This design was run with a modified .lib file in place of the original IHP SG13G2 PDK's. Gate delays, capacitances and power were changed (see the excerpt below), so these are not the results of the original IHP SG13G2. The PDK's .lef, .gds and wire RC files are unchanged.

`config.mk`:
```
export PLATFORM = ihp-sg13g2
export DESIGN_NAME = seg7_hex_reader
export DESIGN_NICKNAME = d
export VERILOG_FILES = /design/src/rtl/seg7_hex_reader.sv
export SDC_FILE = /design/constraint.sdc
export NUM_CORES = 1
export LEC_CHECK = 0
export ABC_AREA = 1
export BUFFER_PORTS_ARGS = -buffer_cell sg13g2_buf_1
export CAP_MARGIN = 30
export CORE_MARGIN = 24
export CORE_UTILIZATION = 55
export CTS_BUF_LIST = sg13g2_buf_16
export CTS_CLUSTER_DIAMETER = 60
export DETAILED_ROUTE_END_ITERATION = 8
export GPL_ROUTABILITY_DRIVEN = 0
export LIB_FILES = /design/modified/sg13g2_stdcell_typ_1p20V_25C.lib
export PLACE_DENSITY = 0.76
export SLEW_MARGIN = 20
export SYNTH_ARGS = -nofsm -noshare
export SYNTH_HDL_FRONTEND = slang
export SYNTH_SLANG_ARGS = --single-unit
```
`constraint.sdc`:
```
create_clock -name clk -period 2.59 [get_ports clk]
set_input_delay 0.6475 -clock clk [delete_from_list [all_inputs] [get_ports clk]]
set_output_delay 0.6475 -clock clk [all_outputs]
set_load 0.05 [all_outputs]
```
`src/rtl/seg7_hex_reader.sv`:
```
`default_nettype none
// ============================================================================
// Module      : seg7_hex_reader
// Description : Deserialises seven-segment patterns (a..g, one bit per valid
//               cycle) and recovers the hex digit once the pattern is stable.
// Revision    : 1.0  initial release
// ============================================================================
module seg7_hex_reader #(
    parameter int STABLE_FRAMES = 2
) (
    input  logic       clk,
    input  logic       rst,
    input  logic       seg_bit,
    input  logic       seg_valid,
    input  logic       frame_start,
    output logic [3:0] out_hex,
    output logic       out_valid,
    input  logic       out_ready,
    output logic       out_err,
    output logic       out_ovf
);

    localparam logic [3:0] c_stable_frames = 4'(STABLE_FRAMES);
    localparam logic [2:0] c_last_bit      = 3'd6;

    // Collection stage
    logic [5:0] r_shift;
    logic [2:0] r_bit_cnt;
    logic [6:0] r_dec_frame;
    logic       r_dec_vld;

    // Stability and output stage
    logic [6:0] r_last;
    logic [3:0] r_stab;
    logic [3:0] r_hex;
    logic       r_valid;
    logic       r_err;
    logic       r_ovf;

    logic [4:0] w_lookup;
    logic       w_legal;
    logic [3:0] w_digit;
    logic       w_same;
    logic [3:0] w_stab_next;
    logic       w_issue;

    // Returns {legal, digit}; frame layout is {a,b,c,d,e,f,g} with a as MSB.
    function automatic logic [4:0] font_lookup(input logic [6:0] pat);
        logic [4:0] res;
        res = 5'b0_0000;
        case (pat)
            7'b1111110: res = {1'b1, 4'h0};
            7'b0110000: res = {1'b1, 4'h1};
            7'b1101101: res = {1'b1, 4'h2};
            7'b1111001: res = {1'b1, 4'h3};
            7'b0110011: res = {1'b1, 4'h4};
            7'b1011011: res = {1'b1, 4'h5};
            7'b1011111: res = {1'b1, 4'h6};
            7'b1110000: res = {1'b1, 4'h7};
            7'b1111111: res = {1'b1, 4'h8};
            7'b1110011: res = {1'b1, 4'h9};
            7'b1110111: res = {1'b1, 4'hA};
            7'b0011111: res = {1'b1, 4'hB};
            7'b1001110: res = {1'b1, 4'hC};
            7'b0111101: res = {1'b1, 4'hD};
            7'b1001111: res = {1'b1, 4'hE};
            7'b1000111: res = {1'b1, 4'hF};
            default:    res = 5'b0_0000;
        endcase
        return res;
    endfunction

    always_ff @(posedge clk) begin
        if (rst) begin
            r_shift     <= '0;
            r_bit_cnt   <= '0;
            r_dec_frame <= '0;
            r_dec_vld   <= 1'b0;
        end else begin
            r_dec_vld <= 1'b0;
            if (seg_valid) begin
                if (frame_start) begin
                    r_shift   <= {5'b0, seg_bit};
                    r_bit_cnt <= 3'd1;
                end else if (r_bit_cnt == c_last_bit) begin
                    r_dec_frame <= {r_shift, seg_bit};
                    r_dec_vld   <= 1'b1;
                    r_shift     <= '0;
                    r_bit_cnt   <= '0;
                end else begin
                    r_shift   <= {r_shift[4:0], seg_bit};
                    r_bit_cnt <= r_bit_cnt + 3'd1;
                end
            end
        end
    end

    // The cleared last pattern (all zeros) is never a legal glyph, so no
    // separate "last valid" flag is required.
    always_comb begin
        w_lookup    = font_lookup(r_dec_frame);
        w_legal     = w_lookup[4];
        w_digit     = w_lookup[3:0];
        w_same      = (r_dec_frame == r_last);
        w_stab_next = 4'd0;
        if (w_legal) begin
            if (!w_same) begin
                w_stab_next = 4'd1;
            end else if (r_stab >= c_stable_frames) begin
                w_stab_next = c_stable_frames;
            end else begin
                w_stab_next = r_stab + 4'd1;
            end
        end
        w_issue = r_dec_vld && w_legal && (w_stab_next == c_stable_frames)
                  && !(w_same && (r_stab == c_stable_frames));
    end

    always_ff @(posedge clk) begin
        if (rst) begin
            r_last  <= '0;
            r_stab  <= '0;
            r_hex   <= '0;
            r_valid <= 1'b0;
            r_err   <= 1'b0;
            r_ovf   <= 1'b0;
        end else begin
            r_err <= 1'b0;
            if (r_dec_vld) begin
                r_stab <= w_stab_next;
                if (w_legal) begin
                    r_last <= r_dec_frame;
                end else begin
                    r_last <= '0;
                    r_err  <= 1'b1;
                end
            end

            if (w_issue) begin
                if (!r_valid || out_ready) begin
                    r_hex   <= w_digit;
                    r_valid <= 1'b1;
                end else begin
                    r_ovf <= 1'b1;
                end
            end else if (r_valid && out_ready) begin
                r_valid <= 1'b0;
            end
        end
    end

    assign out_hex   = r_hex;
    assign out_valid = r_valid;
    assign out_err   = r_err;
    assign out_ovf   = r_ovf;

endmodule
`default_nettype wire

```
`ihp-sg13g2_excerpts/config.mk`:
```
# Some lines of ihp-sg13g2/config.mk
# The design's config.mk overrides what is set with ?=.
export DONT_USE_CELLS += \
sg13g2_lgcp_1 \
sg13g2_sighold \
sg13g2_slgcp_1 \
sg13g2_dfrbp_2
export IO_PLACER_V ?= Metal2
export IO_PLACER_H ?= Metal3
export MIN_ROUTING_LAYER    ?= Metal2
export MAX_ROUTING_LAYER    ?= Metal5
```
`ihp-sg13g2_excerpts/tech.lef`:
```
# Some lines of ihp-sg13g2/lef/sg13g2_tech.lef
LAYER Metal2
  TYPE ROUTING ;
  DIRECTION VERTICAL ;
  PITCH 0.48 ;
  WIDTH 0.20 ;
END Metal2
LAYER Metal3
  TYPE ROUTING ;
  DIRECTION HORIZONTAL ;
  PITCH 0.42 ;
  WIDTH 0.20 ;
END Metal3
LAYER Metal4
  TYPE ROUTING ;
  DIRECTION VERTICAL ;
  PITCH 0.48 ;
  WIDTH 0.20 ;
END Metal4
LAYER Metal5
  TYPE ROUTING ;
  DIRECTION HORIZONTAL ;
  PITCH 0.42 ;
  WIDTH 0.20 ;
END Metal5
# Some lines of ihp-sg13g2/lef/sg13g2_stdcell.lef
SITE CoreSite
  CLASS CORE ;
  SIZE 0.48 BY 3.78 ;
END CoreSite
```
`ihp-sg13g2_excerpts/setRC.tcl`:
```
# Some lines of ihp-sg13g2/setRC.tcl
# kohm/um and pF/um, for estimates until the routed wires are extracted.
set_layer_rc -layer Metal2 -resistance 2.53519E-03 -capacitance 1.69121E-04
set_layer_rc -layer Metal3 -resistance 1.54329E-03 -capacitance 1.82832E-04
set_layer_rc -layer Metal4 -resistance 6.31424E-04 -capacitance 1.66454E-04
set_layer_rc -layer Metal5 -resistance 6.84051E-04 -capacitance 8.57431E-05
set_wire_rc -signal -resistance 2.07259E-03 -capacitance 1.73072E-04
set_wire_rc -clock -resistance 2.48603E-03 -capacitance 1.44812E-04
```
`ihp-sg13g2_excerpts/modified/cells.lib`:
```
/* modified .lib: these are not the original PDK's values */
/* Excerpt of the modified library that the flow read. Cells: for some kinds of gate, the type with
   the most instances after synthesis of the first run. It also covers part of the worst setup path
   after layout of the first run. Delay tables are given for some arcs of that path, cut to the rows
   and columns near its slews and loads. Of an arc's conditions, only those that set its delay on
   the path are kept. The other tables are samples, cut to their first index points. Everything else
   is left out. */
/* /design/modified/sg13g2_stdcell_typ_1p20V_25C.lib (modified) */
library (sg13g2_stdcell_typ_1p20V_25C) {
  delay_model : table_lookup;
  capacitive_load_unit (1,pf);
  leakage_power_unit : "1pW";
  time_unit : "1ns";
  voltage_unit : "1V";
  nom_voltage : 1.2;
  power_lut_template (POWER_7x7ds1) {
    variable_1 : input_transition_time;
    variable_2 : total_output_net_capacitance;
  }
  lu_table_template (TIMING_DELAY_7x7ds1) {
    variable_1 : input_net_transition;
    variable_2 : total_output_net_capacitance;
  }
  power_lut_template (passive_POWER_7x1ds1) {
    variable_1 : input_transition_time;
  }
  cell (sg13g2_a21oi_1) {
    area : 9.072;
    cell_leakage_power : 101.885;
    pin (Y) {
      direction : "output";
      function : "!((A1*A2)+B1)";
      timing () {
        related_pin : "A1";
        timing_sense : negative_unate;
        timing_type : combinational;
        cell_rise (TIMING_DELAY_7x7ds1) {
          index_1 ("0.0186, 0.0966, 0.174");
          index_2 ("0.001, 0.0234, 0.039");
          values ( \
            "0.0520703, 0.19836, 0.298297", \
            "0.0806391, 0.23439, 0.334797", \
            "0.0962776, 0.264682, 0.366367" \
          );
        }
      }
    }
    pin (A1) {
      direction : "input";
      capacitance : 0.00328517;
    }
    pin (A2) {
      direction : "input";
      capacitance : 0.00332394;
    }
    pin (B1) {
      direction : "input";
      capacitance : 0.00313734;
    }
  }
  cell (sg13g2_buf_1) {
    area : 7.2576;
    cell_leakage_power : 83.8409;
    pin (X) {
      direction : "output";
      function : "A";
      timing () {
        related_pin : "A";
        timing_sense : positive_unate;
        timing_type : combinational;
        cell_rise (TIMING_DELAY_7x7ds1) {
          index_1 ("0.0966, 0.174");
          index_2 ("0.001, 0.0234, 0.039, 0.0648");
          values ( \
            "0.0995692, 0.179074, 0.23145, 0.317628", \
            "0.124546, 0.204935, 0.257212, 0.343535" \
          );
        }
        cell_fall (TIMING_DELAY_7x7ds1) {
          index_1 ("0.0186, 0.0966");
          index_2 ("0.001, 0.0234");
          values ( \
            "0.063238, 0.129469", \
            "0.102578, 0.170563" \
          );
        }
      }
    }
    pin (A) {
      direction : "input";
      capacitance : 0.00296504;
    }
  }
  cell (sg13g2_dfrbpq_1) {
    area : 48.9888;
    cell_leakage_power : 367.572;
    pin (Q) {
      direction : "output";
      function : "IQ";
      timing () {
        related_pin : "CLK";
        timing_sense : non_unate;
        timing_type : rising_edge;
        cell_rise (TIMING_DELAY_7x7ds1) {
          index_1 ("0.0186, 0.0966, 0.174");
          index_2 ("0.001, 0.0234, 0.039");
          values ( \
            "0.109418, 0.155089, 0.18541", \
            "0.135718, 0.181791, 0.212194", \
            "0.153686, 0.199675, 0.23007" \
          );
        }
      }
    }
    pin (CLK) {
      direction : "input";
      capacitance : 0.0025758;
      internal_power () {
        rise_power (passive_POWER_7x1ds1) {
          index_1 ("0.0186, 0.0966");
          values ( \
            "0.00950025, 0.00916803" \
          );
        }
      }
    }
    pin (D) {
      direction : "input";
      capacitance : 0.00132025;
    }
    pin (RESET_B) {
      direction : "input";
      capacitance : 0.00473059;
    }
    ff (IQ,IQN) {
      clear : "RESET_B'";
      clocked_on : "CLK";
      next_state : "D";
    }
  }
  cell (sg13g2_inv_1) {
    area : 5.4432;
    cell_leakage_power : 93.8748;
    pin (Y) {
      direction : "output";
      function : "!(A)";
      timing () {
        related_pin : "A";
        timing_sense : negative_unate;
        timing_type : combinational;
        cell_rise (TIMING_DELAY_7x7ds1) {
          index_1 ("0.0186, 0.0966");
          index_2 ("0.0234, 0.039, 0.0648");
          values ( \
            "0.081501, 0.123012, 0.191534", \
            "0.122284, 0.165448, 0.234193" \
          );
        }
      }
    }
    pin (A) {
      direction : "input";
      capacitance : 0.00309685;
    }
  }
  cell (sg13g2_nand2_1) {
    area : 7.2576;
    cell_leakage_power : 126.743;
    pin (Y) {
      direction : "output";
      function : "!(A*B)";
      timing () {
        related_pin : "A";
        timing_sense : negative_unate;
        timing_type : combinational;
        cell_rise (TIMING_DELAY_7x7ds1) {
          index_1 ("0.0186, 0.0966, 0.174");
          index_2 ("0.001, 0.0234");
          values ( \
            "0.0154482, 0.059065", \
            "0.0297198, 0.0880688", \
            "0.0368419, 0.111049" \
          );
        }
      }
      internal_power () {
        related_pin : "B";
        rise_power (POWER_7x7ds1) {
          index_1 ("0.0186, 0.0966, 0.174");
          index_2 ("0.001, 0.0234, 0.039");
          values ( \
            "0.00212915, 0.00229019, 0.00226325", \
            "0.00196264, 0.0021416, 0.00214727", \
            "0.00208962, 0.00207429, 0.00211479" \
          );
        }
      }
    }
    pin (A) {
      direction : "input";
      capacitance : 0.00398258;
    }
    pin (B) {
      direction : "input";
      capacitance : 0.00410981;
    }
  }
  cell (sg13g2_nor2_1) {
    area : 7.2576;
    cell_leakage_power : 63.0219;
    pin (Y) {
      direction : "output";
      function : "!(A+B)";
      internal_power () {
        related_pin : "B";
        rise_power (POWER_7x7ds1) {
          index_1 ("0.0186, 0.0966, 0.174");
          index_2 ("0.001, 0.0234, 0.039");
          values ( \
            "0.00197527, 0.00234472, 0.00234694", \
            "0.0019015, 0.00212074, 0.00215215", \
            "0.00203776, 0.00210118, 0.00211801" \
          );
        }
      }
    }
    pin (A) {
      direction : "input";
      capacitance : 0.00389207;
    }
    pin (B) {
      direction : "input";
      capacitance : 0.0037364;
    }
  }
  cell (sg13g2_nor3_1) {
    area : 9.072;
    pin (Y) {
      direction : "output";
      function : "!(A+B+C)";
      timing () {
        related_pin : "B";
        timing_sense : negative_unate;
        timing_type : combinational;
        cell_rise (TIMING_DELAY_7x7ds1) {
          index_1 ("0.0186, 0.0966, 0.174");
          index_2 ("0.001, 0.0234, 0.039");
          values ( \
            "0.0506434, 0.191817, 0.28892", \
            "0.0685029, 0.212215, 0.309578", \
            "0.0798203, 0.230844, 0.328266" \
          );
        }
      }
    }
    pin (A) {
      direction : "input";
      capacitance : 0.00385405;
    }
    pin (B) {
      direction : "input";
      capacitance : 0.00386849;
    }
    pin (C) {
      direction : "input";
      capacitance : 0.00371041;
    }
  }
  cell (sg13g2_o21ai_1) {
    area : 9.072;
    cell_leakage_power : 93.7136;
    pin (Y) {
      direction : "output";
      function : "!((A1+A2)*B1)";
      timing () {
        related_pin : "B1";
        timing_sense : negative_unate;
        timing_type : combinational;
        when : "(!A1 * A2)";
        cell_fall (TIMING_DELAY_7x7ds1) {
          index_1 ("0.174, 0.3294");
          index_2 ("0.001, 0.0234, 0.039");
          values ( \
            "0.0442731, 0.141047, 0.190503", \
            "0.0542997, 0.178001, 0.235915" \
          );
        }
      }
    }
    pin (A1) {
      direction : "input";
      capacitance : 0.00340527;
    }
    pin (A2) {
      direction : "input";
      capacitance : 0.00337401;
    }
    pin (B1) {
      direction : "input";
      capacitance : 0.00324173;
    }
  }
  cell (sg13g2_tiehi) {
    area : 7.2576;
    cell_leakage_power : 88.8411;
    pin (L_HI) {
      direction : "output";
      function : "1";
    }
  }
  cell (sg13g2_xnor2_1) {
    area : 14.5152;
    cell_leakage_power : 255.145;
    pin (Y) {
      direction : "output";
      function : "!(A^B)";
      timing () {
        related_pin : "A";
        timing_sense : non_unate;
        timing_type : combinational;
        cell_rise (TIMING_DELAY_7x7ds1) {
          index_1 ("0.0186, 0.0966, 0.174");
          index_2 ("0.001, 0.0234, 0.039");
          values ( \
            "0.0467806, 0.160317, 0.237658", \
            "0.0704665, 0.187981, 0.265636", \
            "0.0851806, 0.211876, 0.290201" \
          );
        }
      }
    }
    pin (A) {
      direction : "input";
      capacitance : 0.00517205;
    }
    pin (B) {
      direction : "input";
      capacitance : 0.00468125;
    }
  }
}
```
# results with the modified .lib
# Word level (Yosys, flattened, before mapping)
# Index checks and enable logic that the tools add are counted.
dict set report word_totals {
  output_inout_bits 7
  inputBits 6
  register_bits 35
}
dict set report op_classes {
  n_lt_le_gt_ge 1
  muxes 14
  n_eq_ne 21
  addsub 2
  reduce_logical 15
  bitwise_logic 4
}
# op n
set ops {}
lappend ops {{$eq 7x7->1 const B} 12}
lappend ops {{$pmux 5 s16} 1}
lappend ops {{$eq 7x6->1 const B} 3}
lappend ops {{$mux 4} 3}
lappend ops {{$mux 6} 2}
lappend ops {{$eq 4x2->1 const B} 2}
lappend ops {{$eq 7x5->1 const B} 1}
lappend ops {{$eq 7x7->1} 1}
lappend ops {{$mux 7} 1}
lappend ops {{$mux 3} 2}
lappend ops {{$reduce_and 2->1} 3}
lappend ops {{$logic_and 1x1->1} 5}
lappend ops {{$mux 1} 5}
lappend ops {{$add 4x1->4 const B} 1}
lappend ops {{$ge 4x2->1 const B} 1}
lappend ops {{$not 1->1} 4}
lappend ops {{$add 3x1->3 const B} 1}
lappend ops {{$eq 3x3->1 const B} 1}
lappend ops {{$reduce_and 3->1} 1}
lappend ops {{$reduce_or 3->1} 1}
lappend ops {{$logic_not 1->1} 2}
lappend ops {{$ne 2x1->1 const B} 1}
lappend ops {{$reduce_bool 2->1} 1}
lappend ops {{$reduce_or 2->1} 1}
lappend ops {{$logic_or 1x1->1} 1}

# Longest topological paths before layout
# Gate-level depths: netlist of the first run.
dict set report logic_depth {
  ltp_word 9
  depth_mapped 12
  ltp_nobuf 12
}

# Worst setup path after synthesis of the first run
# OpenSTA, ideal clock, no wires.
dict set report synth_timing {
  path_type {input to register}
  start {input seg_valid}
  end {register r_dec_frame[3]}
  stages 6
  t_arrival_ns 1.166
  slack_ns 1.340
  required_ns 2.506
  cell_sequence {inv_2 > nor2_1 > nand2_1 > inv_1 > nor3_1 > a21o_1}
}
dict set report synth_between {
  elab_chain_cells 1
}
# item line
set synth_lines {}
lappend synth_lines {{start: declaration} 14} ;# input logic seg_valid,
lappend synth_lines {{$reduce_and 3->1 (no source line)} --}
lappend synth_lines {{end signal: assignment} 86} ;# r_dec_frame <= {r_shift, seg_bit};
lappend synth_lines {{end: declaration} 29} ;# logic [6:0] r_dec_frame;
# No other way between the ends.
# A chain may end at the register's enable or synchronous reset.

# The excerpt's cells in the synthesized netlist of the first run
# cell n area_um2
set synth_cell_usage {}
lappend synth_cell_usage {nor2_1 52 377.4}
lappend synth_cell_usage {dfrbpq_1 33 1616.6}
lappend synth_cell_usage {nand2_1 28 203.2}
lappend synth_cell_usage {inv_1 23 125.2}
lappend synth_cell_usage {o21ai_1 16 145.2}
lappend synth_cell_usage {nor3_1 14 127.0}
lappend synth_cell_usage {a21oi_1 8 72.6}
lappend synth_cell_usage {xnor2_1 7 101.6}
lappend synth_cell_usage {buf_1 3 21.8}
lappend synth_cell_usage {tiehi 1 7.3}
lappend synth_cell_usage {{other types (14)} 50 520.5}
lappend synth_cell_usage {total 235 3318.3}

# Slew, load and delay along the final worst setup path of the first run
# Extracted parasitics: loads include the wires, and delays are computed at the effective capacitance, not at the whole load.
dict set report layout_path_start {
  path_type {input to register}
  port_arrival_ns 0.6475
}
# cell arc edge_in_out wire_delay_in_ns input_slew_ns output_load_pF arc_delay_ns out_arrival_ns
set layout_arcs {}
lappend layout_arcs {buf_1 {A -> X} {fall -> fall} 0.0000 0.0001 0.0124 0.0872 0.7347}
lappend layout_arcs {inv_1 {A -> Y} {fall -> rise} 0.0001 0.0555 0.0332 0.1272 0.8620}
lappend layout_arcs {buf_1 {A -> X} {rise -> rise} 0.0006 0.1356 0.0242 0.1946 1.0572}
lappend layout_arcs {buf_1 {A -> X} {rise -> rise} 0.0003 0.1264 0.0406 0.2461 1.3036}
lappend layout_arcs {o21ai_1 {B1 -> Y} {rise -> fall} 0.0003 0.2049 0.0047 0.0631 1.3670}
lappend layout_arcs {nor3_1 {B -> Y} {fall -> rise} 0.0000 0.0484 0.0044 0.0788 1.4459}
dict set report layout_path_end {
  t_arrival_ns 1.4460
  required_ns 2.7121
  slack_ns 1.2661
}

# results with the modified .lib
==> impl_results.md, run 1 <==
- Status: finished, final reports clean
- Design area: 4100 µm²
- Final number of setup-violating endpoints: 0
- Worst VDD drop: 3070 µV
- Clock Latency Late Sink: 210 ps
- Core area: 5550 µm²
- Final setup TNS: 0 ps
- Placed insts: 283
- Worst path arrival time: 1450 ps
- DR vias: 1614
- Total Routing Usage GR: 5.19%
- Power Total: 1.13 mW
- Critical path, cell by cell: buf_1 -> inv_1 -> buf_1 -> buf_1 -> o21ai_1 -> nor3_1
- First-pass GRT wire length: 9.19 mm
- Post-DP HPWL: 4.13 mm
- Seq/Total Area, Yosys: 48.7%
- Max Fclk: 0.755 GHz
- CTS clk-pin slew, worst paths: 30 ps
- Relative slew slack: 89.1%
- HP Class: reg2reg
- # resized after CTS: 0
- IO Pins: 13
- PortBufs: 12
- Max-fanout violation count: 0
- WL per Instance: 17.8 µm
- Pins over their slew limit: 0
- Syn_area_per_cell: 14.1 µm²
- Die Y: 126 µm
- Fin nets: 300
- Bufs on Longest Clock Path: 2
- Placement-stage cell area: 3650 µm²
- LEAKAGE: 141 nW
- CP Max Fanout: 8
- Initial antenna violation count: 0
- Fin crit share: 51.1%
- Startpoint types: input port
- Max-Cap Viols: 0
- DRC errors left: 0
- Commonest non-fill, non-tap cells in the layout: 52 x nor2_1, 33 x dfrbpq_1, 33 x tiehi
- Crit end category: register
- Vias per cell: 5.40
- Most common cell after layout, fill and taps aside: nor2_1
- Pwr/cell area: 275 nW/µm²
- Initial core utilization: 59.8%
- CP peak stage delay: 250 ps
- CTS Hold Buffers Added: 0
- Synthesized instance count: 235
- Crit path kind: in2reg
- Antenna cells: 0
- Largest net degree at the start of global routing: 9
- Clock period minus worst slack: 1320 ps
- Clk_skew: 2.66 ps
- Yosys warning total: 1
- Synth Cell Area: 3320 µm²
- Clock Root Buffer: buf_16
- Cts bufs inserted: 9
- CP dominant cell by count: buf_1
- Count of cell types in the netlist: 24
- Hold Slack: 228 ps
- Max stage delay cell, worst path: buf_1
- Area delta synth->final: 23.5%
- CP required: 2710 ps
- H-tree depth: 3
- Layout cell share with drive strength beyond 1: 5.35%
- Fin cells: 299
- Setup Fix Bufs, Post-CTS: 0
- RSZ-0062 raised after global routing: no
- Row cnt: 19
- Vias in the first global route: 1568
- CTS tree: done
- Detailed Route Iter0 Violations: 116
- Register bit total from synthesis: 33
- Clock sinks: 33
- Post-Route WL: 5.32 mm
- Drt first pass iters: 4
- Worst slew pin tran: 274 ps
- GR Overflow Total: 0
- Die width: 126 µm
- Hold Fails Final Rpt: 0
- TAP cells: 0
- DIE AREA: 15800 µm²
- Post-detailed-route count of antenna-violating nets: 0
-- routing by layer --
| layer | track usage [%] | routed length, µm | up-vias |
|---|---|---|---|
| Metal5 | 0 | 0 | - |
| Metal4 | 0 | 180 | 0 |
| Metal3 | 7.17 | 2030 | 39 |
| Metal2 | 14.4 | 3110 | 690 |
| Metal1 | - | - | 885 |
-- registers in the layout (all words and copies together), names as in the netlist --
| signal | count |
|---|---|
| r_stab | 2 |
| r_dec_vld | 1 |
| out_valid | 1 |
| out_hex | 4 |
| r_last | 7 |
| out_ovf | 1 |
| r_dec_frame | 7 |
| r_shift | 6 |
| r_bit_cnt | 3 |
| out_err | 1 |
-- kinds of logic after synthesis --
logic type | count (synthesis) | share of synthesized area (%)
and+or+nand+nor | 129 | 31.5
AOI/OAI and AO/OA | 35 | 10.5
DFF | 33 | 48.7
buffers and inverters | 29 | 5.58
xor gates and xnor gates | 8 | 3.50
other | 1 | 0.219
-- final cells by class --
cell class / instances / area (µm²)
clock buffer: 9 / 408
clock inverter: 7 / 38.1
fill: 266 / 1450
inverter: 25 / 140
multi-input combinational: 172 / 1510
sequential: 33 / 1620
tie: 33 / 240
timing repair buffer: 20 / 145
-- stage by stage --
stage          setup WS (ps)  util, %
2_1_floorplan           1340        -
3_3_place_gp            1100     65.8
3_5_place_dp            1050     65.8
4_1_cts                 1280     73.8
5_1_grt                 1170     73.8
6_report                1270     73.8
-- where the power goes --
group	internal [mW]	total (mW)	switching, mW
Sequential	0.597	0.599	0.00234
Combinational	0.00436	0.0219	0.0175
Clock	0.303	0.506	0.203
-- final timing paths --
path / from / end / slack (ps) / depth (start not counted)
hold / removal: out_ovf$_SDFFE_PP0P_ / out_ovf$_SDFFE_PP0P_ / 230 / 2
setup / recovery: rst / r_last[3]$_SDFFE_PP0P_ / 1270 / 6
setup reg to reg: r_dec_frame[3]$_SDFFE_PP0P_ / out_hex[3]$_SDFFE_PP0P_ / 1580 / 12
hold reg to reg: out_ovf$_SDFFE_PP0P_ / out_ovf$_SDFFE_PP0P_ / 230 / 2
-- worst max-delay path, delay by kind of cell --
family	cells	cell delay, ps
AND/OR/NAND/NOR	1	80
buffers and inverters	4	660
AO/OA/AOI/OAI	1	60
-- cell usage after synthesis (all sizes together) --
cell / count / share of area [%]
a21o: 4 / 1.5
a21oi: 8 / 2.2
a221oi: 1 / 0.44
a22oi: 6 / 2.0
buf: 4 / 1.4
dfrbpq: 33 / 49
inv: 25 / 4.2
nand2: 29 / 6.5
nand2b: 6 / 1.6
nand3: 15 / 4.1
nand3b: 1 / 0.38
nand4: 1 / 0.33
nor2: 56 / 13
nor2b: 4 / 1.1
nor3: 14 / 3.8
nor4: 3 / 0.98
o21ai: 16 / 4.4
tiehi: 1 / 0.22
xnor2: 7 / 3.1
xor2: 1 / 0.44
(Power assumes the default switching activity.)
==> inputs of run 2 (changes only) <==
- CORE_UTILIZATION: 55 -> 53
- clock period: 2.59 -> 1.1 ns (I/O delays scaled with it)
# results with the modified .lib
==> run 2 against run 1 <==
Against the previous run:
- cell count is 0.67% higher
- final area is 0.71% higher
- critical path type is now reg2reg
- power is 140% higher
- utilization is 4.5 points lower
- clock-buffer cell count stayed put
==> impl_results.md, run 2 (synthesis results as in run 1) <==
- H-tree depth: 3
- Max Fclk: 0.984 GHz
- Crit end category: register
- Bufs on Longest Clock Path: 2
- Largest net degree at the start of global routing: 9
- Clock Latency Late Sink: 210 ps
- GR Overflow Total: 0
- Fin cells: 301
- Crit path kind: reg2reg
- Vias per cell: 5.35
- Initial core utilization: 55.8%
- Antenna cells: 0
- Placed insts: 285
- Clk_skew: 1.72 ps
- Clock Root Buffer: buf_16
- Critical path, cell by cell: inv_2 -> nor2_1 -> nand2_1 -> nor2_1 -> nor2_1 -> nand2_1 -> nor2_1 -> nand2_2 -> nand4_1 -> nand2_1 -> nand2_1 -> nor2b_1
- Fin nets: 302
- Hold Slack: 210 ps
- Power Total: 2.66 mW
- Post-DP HPWL: 4.22 mm
- Worst slew pin tran: 265 ps
- Core area: 5950 µm²
- Post-detailed-route count of antenna-violating nets: 0
- Most common cell after layout, fill and taps aside: nor2_1
- CP peak stage delay: 190 ps
- Finished Core Util: 69.3%
- Row cnt: 20
- Startpoint types: register
- Initial antenna violation count: 0
- Setup Fix Bufs, Post-CTS: 0
- WL per Instance: 17.8 µm
- PortBufs: 12
- Status: finished, final reports clean
- Hold path depth: 2
- Commonest non-fill, non-tap cells in the layout: 52 x nor2_1, 33 x tiehi, 29 x inv_1
- Relative slew slack: 89.4%
- Fin crit share: 92.4%
- Max-fanout violation count: 0
- TAP cells: 0
- Clock period minus worst slack: 1020 ps
- Pwr/cell area: 644 nW/µm²
- HP Class: reg2reg
- LEAKAGE: 176 nW
- Largest registers: r_dec_frame x7, r_last x7, r_shift x6
- Worst r2r src: r_dec_frame[3]$_SDFFE_PP0P_
- IO Pins: 13
- Worst Reg-to-Reg Cells: 12
- Final setup TNS: 0 ps
- Detailed Route Iter0 Violations: 107
- Max stage delay cell, worst path: dfrbpq_1
- Area delta synth->final: 24.3%
- DIE AREA: 16200 µm²
- Hold Fails Final Rpt: 0
- Final number of setup-violating endpoints: 0
- Max-Cap Viols: 0
- RSZ-0062 raised after global routing: no
- DR vias: 1611
- CTS tree: done
- Vias in the first global route: 1528
- Total Routing Usage GR: 4.96%
- Worst path arrival time: 1140 ps
- Clock sinks: 33
- DRC errors left: 0
- Cts bufs inserted: 9
- Worst VDD drop: 7100 µV
- First-pass GRT wire length: 8.75 mm
- Pins over their slew limit: 0
- CP required: 1230 ps
- CP Max Fanout: 6
- Critical Path Start: r_dec_frame[3]$_SDFFE_PP0P_
- Die width: 127 µm
- Post-Route WL: 5.36 mm
- Hold Crit Start: out_ovf$_SDFFE_PP0P_
- Die Y: 127 µm
- CTS clk-pin slew, worst paths: 30 ps
- Drt first pass iters: 4
- Layout cell share with drive strength beyond 1: 7.97%
==> run 2: metal layers <==
| metal | GRT usage [%] | wire length [µm] | vias up |
|---|---|---|---|
| Metal1 | - | - | 890 |
| Metal4 | 0 | 115 | 0 |
| Metal2 | 13.9 | 3140 | 690 |
| Metal3 | 6.81 | 2100 | 31 |
| Metal5 | 0 | 0 | - |
==> run 2: worst paths after layout <==
check,end,slack [ps]
setup / recovery,out_hex[1]$_SDFFE_PP0P_,80
hold / removal,out_ovf$_SDFFE_PP0P_,210
setup reg to reg,out_hex[1]$_SDFFE_PP0P_,80
hold reg to reg,out_ovf$_SDFFE_PP0P_,210
==> run 2: area by class of cell <==
class,instances,area [µm²]
clock buffer,9,408
fill,294,1830
tie,33,240
timing repair buffer,22,161
sequential,33,1630
multi-input combinational,172,1510
clock inverter,7,38.1
inverter,25,142
==> run 2: repair_timing <==
item | 4_1_cts | 5_1_grt
gates resized for setup | 0 | 7
hold buffers | 0 | 0
setup endpoints to repair | 0 | 3
==> run 2: worst max-delay path: cells and delay by family (launching register included) <==
kind / cells / cell delay [ps]
simple gates: 11 / 670
flops: 1 / 190
buf+inv: 1 / 70
==> run 2: power by group <==
part / switching (mW) / total (mW) / internal, mW
clock: 0.478 / 1.19 / 0.714
sequential: 0.00530 / 1.41 / 1.41
combinational: 0.0415 / 0.0520 / 0.0105
total: 0.525 / 2.66 / 2.13
==> run 2: per-stage QoR <==
stage | setup slack [ps] | instance area, µm²
after floorplan | 223 | 3550
after global placement | 106 | 3670
after detailed placement | 99.4 | 3670
after CTS | 64.9 | 4110
after global routing | 16.5 | 4130
final | 83.8 | 4130
==> inputs of run 3 (changes only) <==
- CORE_UTILIZATION: 53 -> 55
- clock period: 1.1 -> 1.3 ns (I/O delays scaled with it)
# results with the modified .lib
==> run 3 against run 2 <==
Against the previous run:
- die area down 2.3%
- fmax down 4.8%
- global-route usage up 0.41 points
- clock power is 15% lower
- non-clock buffer count down 3
- register-to-register slack better by 150 ps
- largest cell class unchanged
- cell count down 1.0%
- hold slack better by 17 ps
- clock-buffer cell count stayed put
- critical path type unchanged
- routed wire length rose by 3.2%
- utilization grew 4.4 points
- power down 15%
==> impl_results.md, run 3 (synthesis results as in run 1) <==
- Status: finished, final reports clean
- DR vias: 1611
- Largest registers: r_dec_frame x7, r_last x7, r_shift x6
- Comb power frac: 2.0%
- Cts bufs inserted: 9
- Die width: 126 µm
- DRC errors left: 0
- Crit path kind: reg2reg
- Vias per cell: 5.41
- PortBufs: 12
- Hold Fails Final Rpt: 0
- Placement-stage cell area: 3650 µm²
- Relative slew slack: 89.1%
- Worst VDD drop: 3840 µV
- Fin nets: 299
- Clock Root Buffer: buf_16
- Max-fanout violation count: 0
- Vias in the first global route: 1588
- Detailed Route Iter0 Violations: 95
- Area delta synth->final: 23.3%
- DIE AREA: 15800 µm²
- CTS clk-pin slew, worst paths: 30 ps
- Clk_skew: 2.46 ps
- Sequential fraction of design power: 53.1%
- Final number of setup-violating endpoints: 0
- Startpoint types: register
- CP Max Fanout: 6
- Clock sinks: 33
- IO Pins: 13
- Setup Fix Bufs, Post-CTS: 0
- HP Class: reg2reg
- Crit end category: register
- Clock period minus worst slack: 1070 ps
- H-tree depth: 3
- P_sw: 444 µW
- Total Routing Usage GR: 5.36%
- Core area: 5550 µm²
- GR Overflow Total: 0
- Initial core utilization: 59.8%
- Fillers: 267
- Clock Latency Late Sink: 210 ps
- Sw frac: 19.8%
- WL per Instance: 18.5 µm
- LEAKAGE: 141 nW
- Layout cell share with drive strength beyond 1: 5.70%
- Post-Route WL: 5.52 mm
- RSZ-0062 raised after global routing: no
- Commonest non-fill, non-tap cells in the layout: 52 x nor2_1, 33 x dfrbpq_1, 33 x tiehi
- Initial antenna violation count: 0
- Grt Metal2 use: 14.7%
- Drt first pass iters: 5
- Worst Reg-to-Reg Cells: 12
- Pwr/cell area: 549 nW/µm²
- Bufs on Longest Clock Path: 2
- CTS tree: done
- TAP cells: 0
- Pins over their slew limit: 0
- Hold path depth: 2
- # resized after CTS: 0
- Area of the multi-input gates: 1510 µm²
- First-pass GRT wire length: 9.40 mm
- Internal power: 1.80 mW
- Register area: 1620 µm²
- Max Fclk: 0.937 GHz
- Post-DP HPWL: 4.25 mm
- Max-Cap Viols: 0
- CP required: 1430 ps
- Antenna cells: 0
- Design area: 4090 µm²
- Final setup TNS: 0 ps
- Clock power share: 44.9%
- Worst slew pin tran: 273 ps
- Post-detailed-route count of antenna-violating nets: 0
- Most common cell after layout, fill and taps aside: nor2_1
- Metal3 usage: 7.62%
- Fin crit share: 82.1%
- Worst path arrival time: 1200 ps
- CTS Hold Buffers Added: 0
- Row cnt: 19
- Most Crowded Layer GR: Metal2
- Die Y: 126 µm
- GRT Metal4 Usage: 0%
- Largest net degree at the start of global routing: 9
-- run 3: worst paths after layout --
check	from	end	slack, ps
min	out_ovf$_SDFFE_PP0P_	out_ovf$_SDFFE_PP0P_	230
min reg2reg	out_ovf$_SDFFE_PP0P_	out_ovf$_SDFFE_PP0P_	230
max	r_dec_frame[3]$_SDFFE_PP0P_	out_hex[1]$_SDFFE_PP0P_	230
max reg2reg	r_dec_frame[3]$_SDFFE_PP0P_	out_hex[1]$_SDFFE_PP0P_	230
-- run 3: area by class of cell --
cell class,instances,share of cell area (%)
multi-input combinational,172,36.9
timing repair buffer,19,3.41
tie,33,5.85
sequential,33,39.5
clock buffer,9,9.98
inverter,25,3.41
clock inverter,7,0.931
-- run 3: power by group through the flow --
stage / Combinational [mW] / Clock [mW] / Sequential, mW
final: 0.0441 / 1.01 / 1.19
after global routing: 0.0510 / 1.07 / 1.19
after CTS: 0.0431 / 1.02 / 1.19
after detailed placement: 0.0428 / 0 / 1.20
after global placement: 0.0423 / 0 / 1.20
after floorplan: 0.0319 / 0 / 1.20
-- run 3: critical path, cell delays in order (launching register included) --
cell and delay, ps:
dfrbpq_1 190, inv_1 130, nor2_1 90, nand2_1 60, nor2_1 70, nor2_1 40, nand2_1 40, nor2_1 40
nand2_2 40, nand4_1 160, nand2_1 50, nand2_1 40, nor2b_1 40
-- run 3: through the flow --
stage	hold WS (ps)	total power [mW]	util (%)	std cells	setup slack, ps
final	227	2.25	73.7	298	233
after global routing	255	2.32	73.7	298	106
after CTS	228	2.26	73.7	298	230
after detailed placement	208	1.25	65.7	282	166
after global placement	213	1.25	65.7	282	199
after floorplan	218	1.23	-	267	373
-- run 3: routing by layer --
layer | routed length, µm | up-vias
Metal4 | 186 | 0
Metal1 | - | 884
Metal5 | 0 | -
Metal3 | 2180 | 34
Metal2 | 3150 | 693
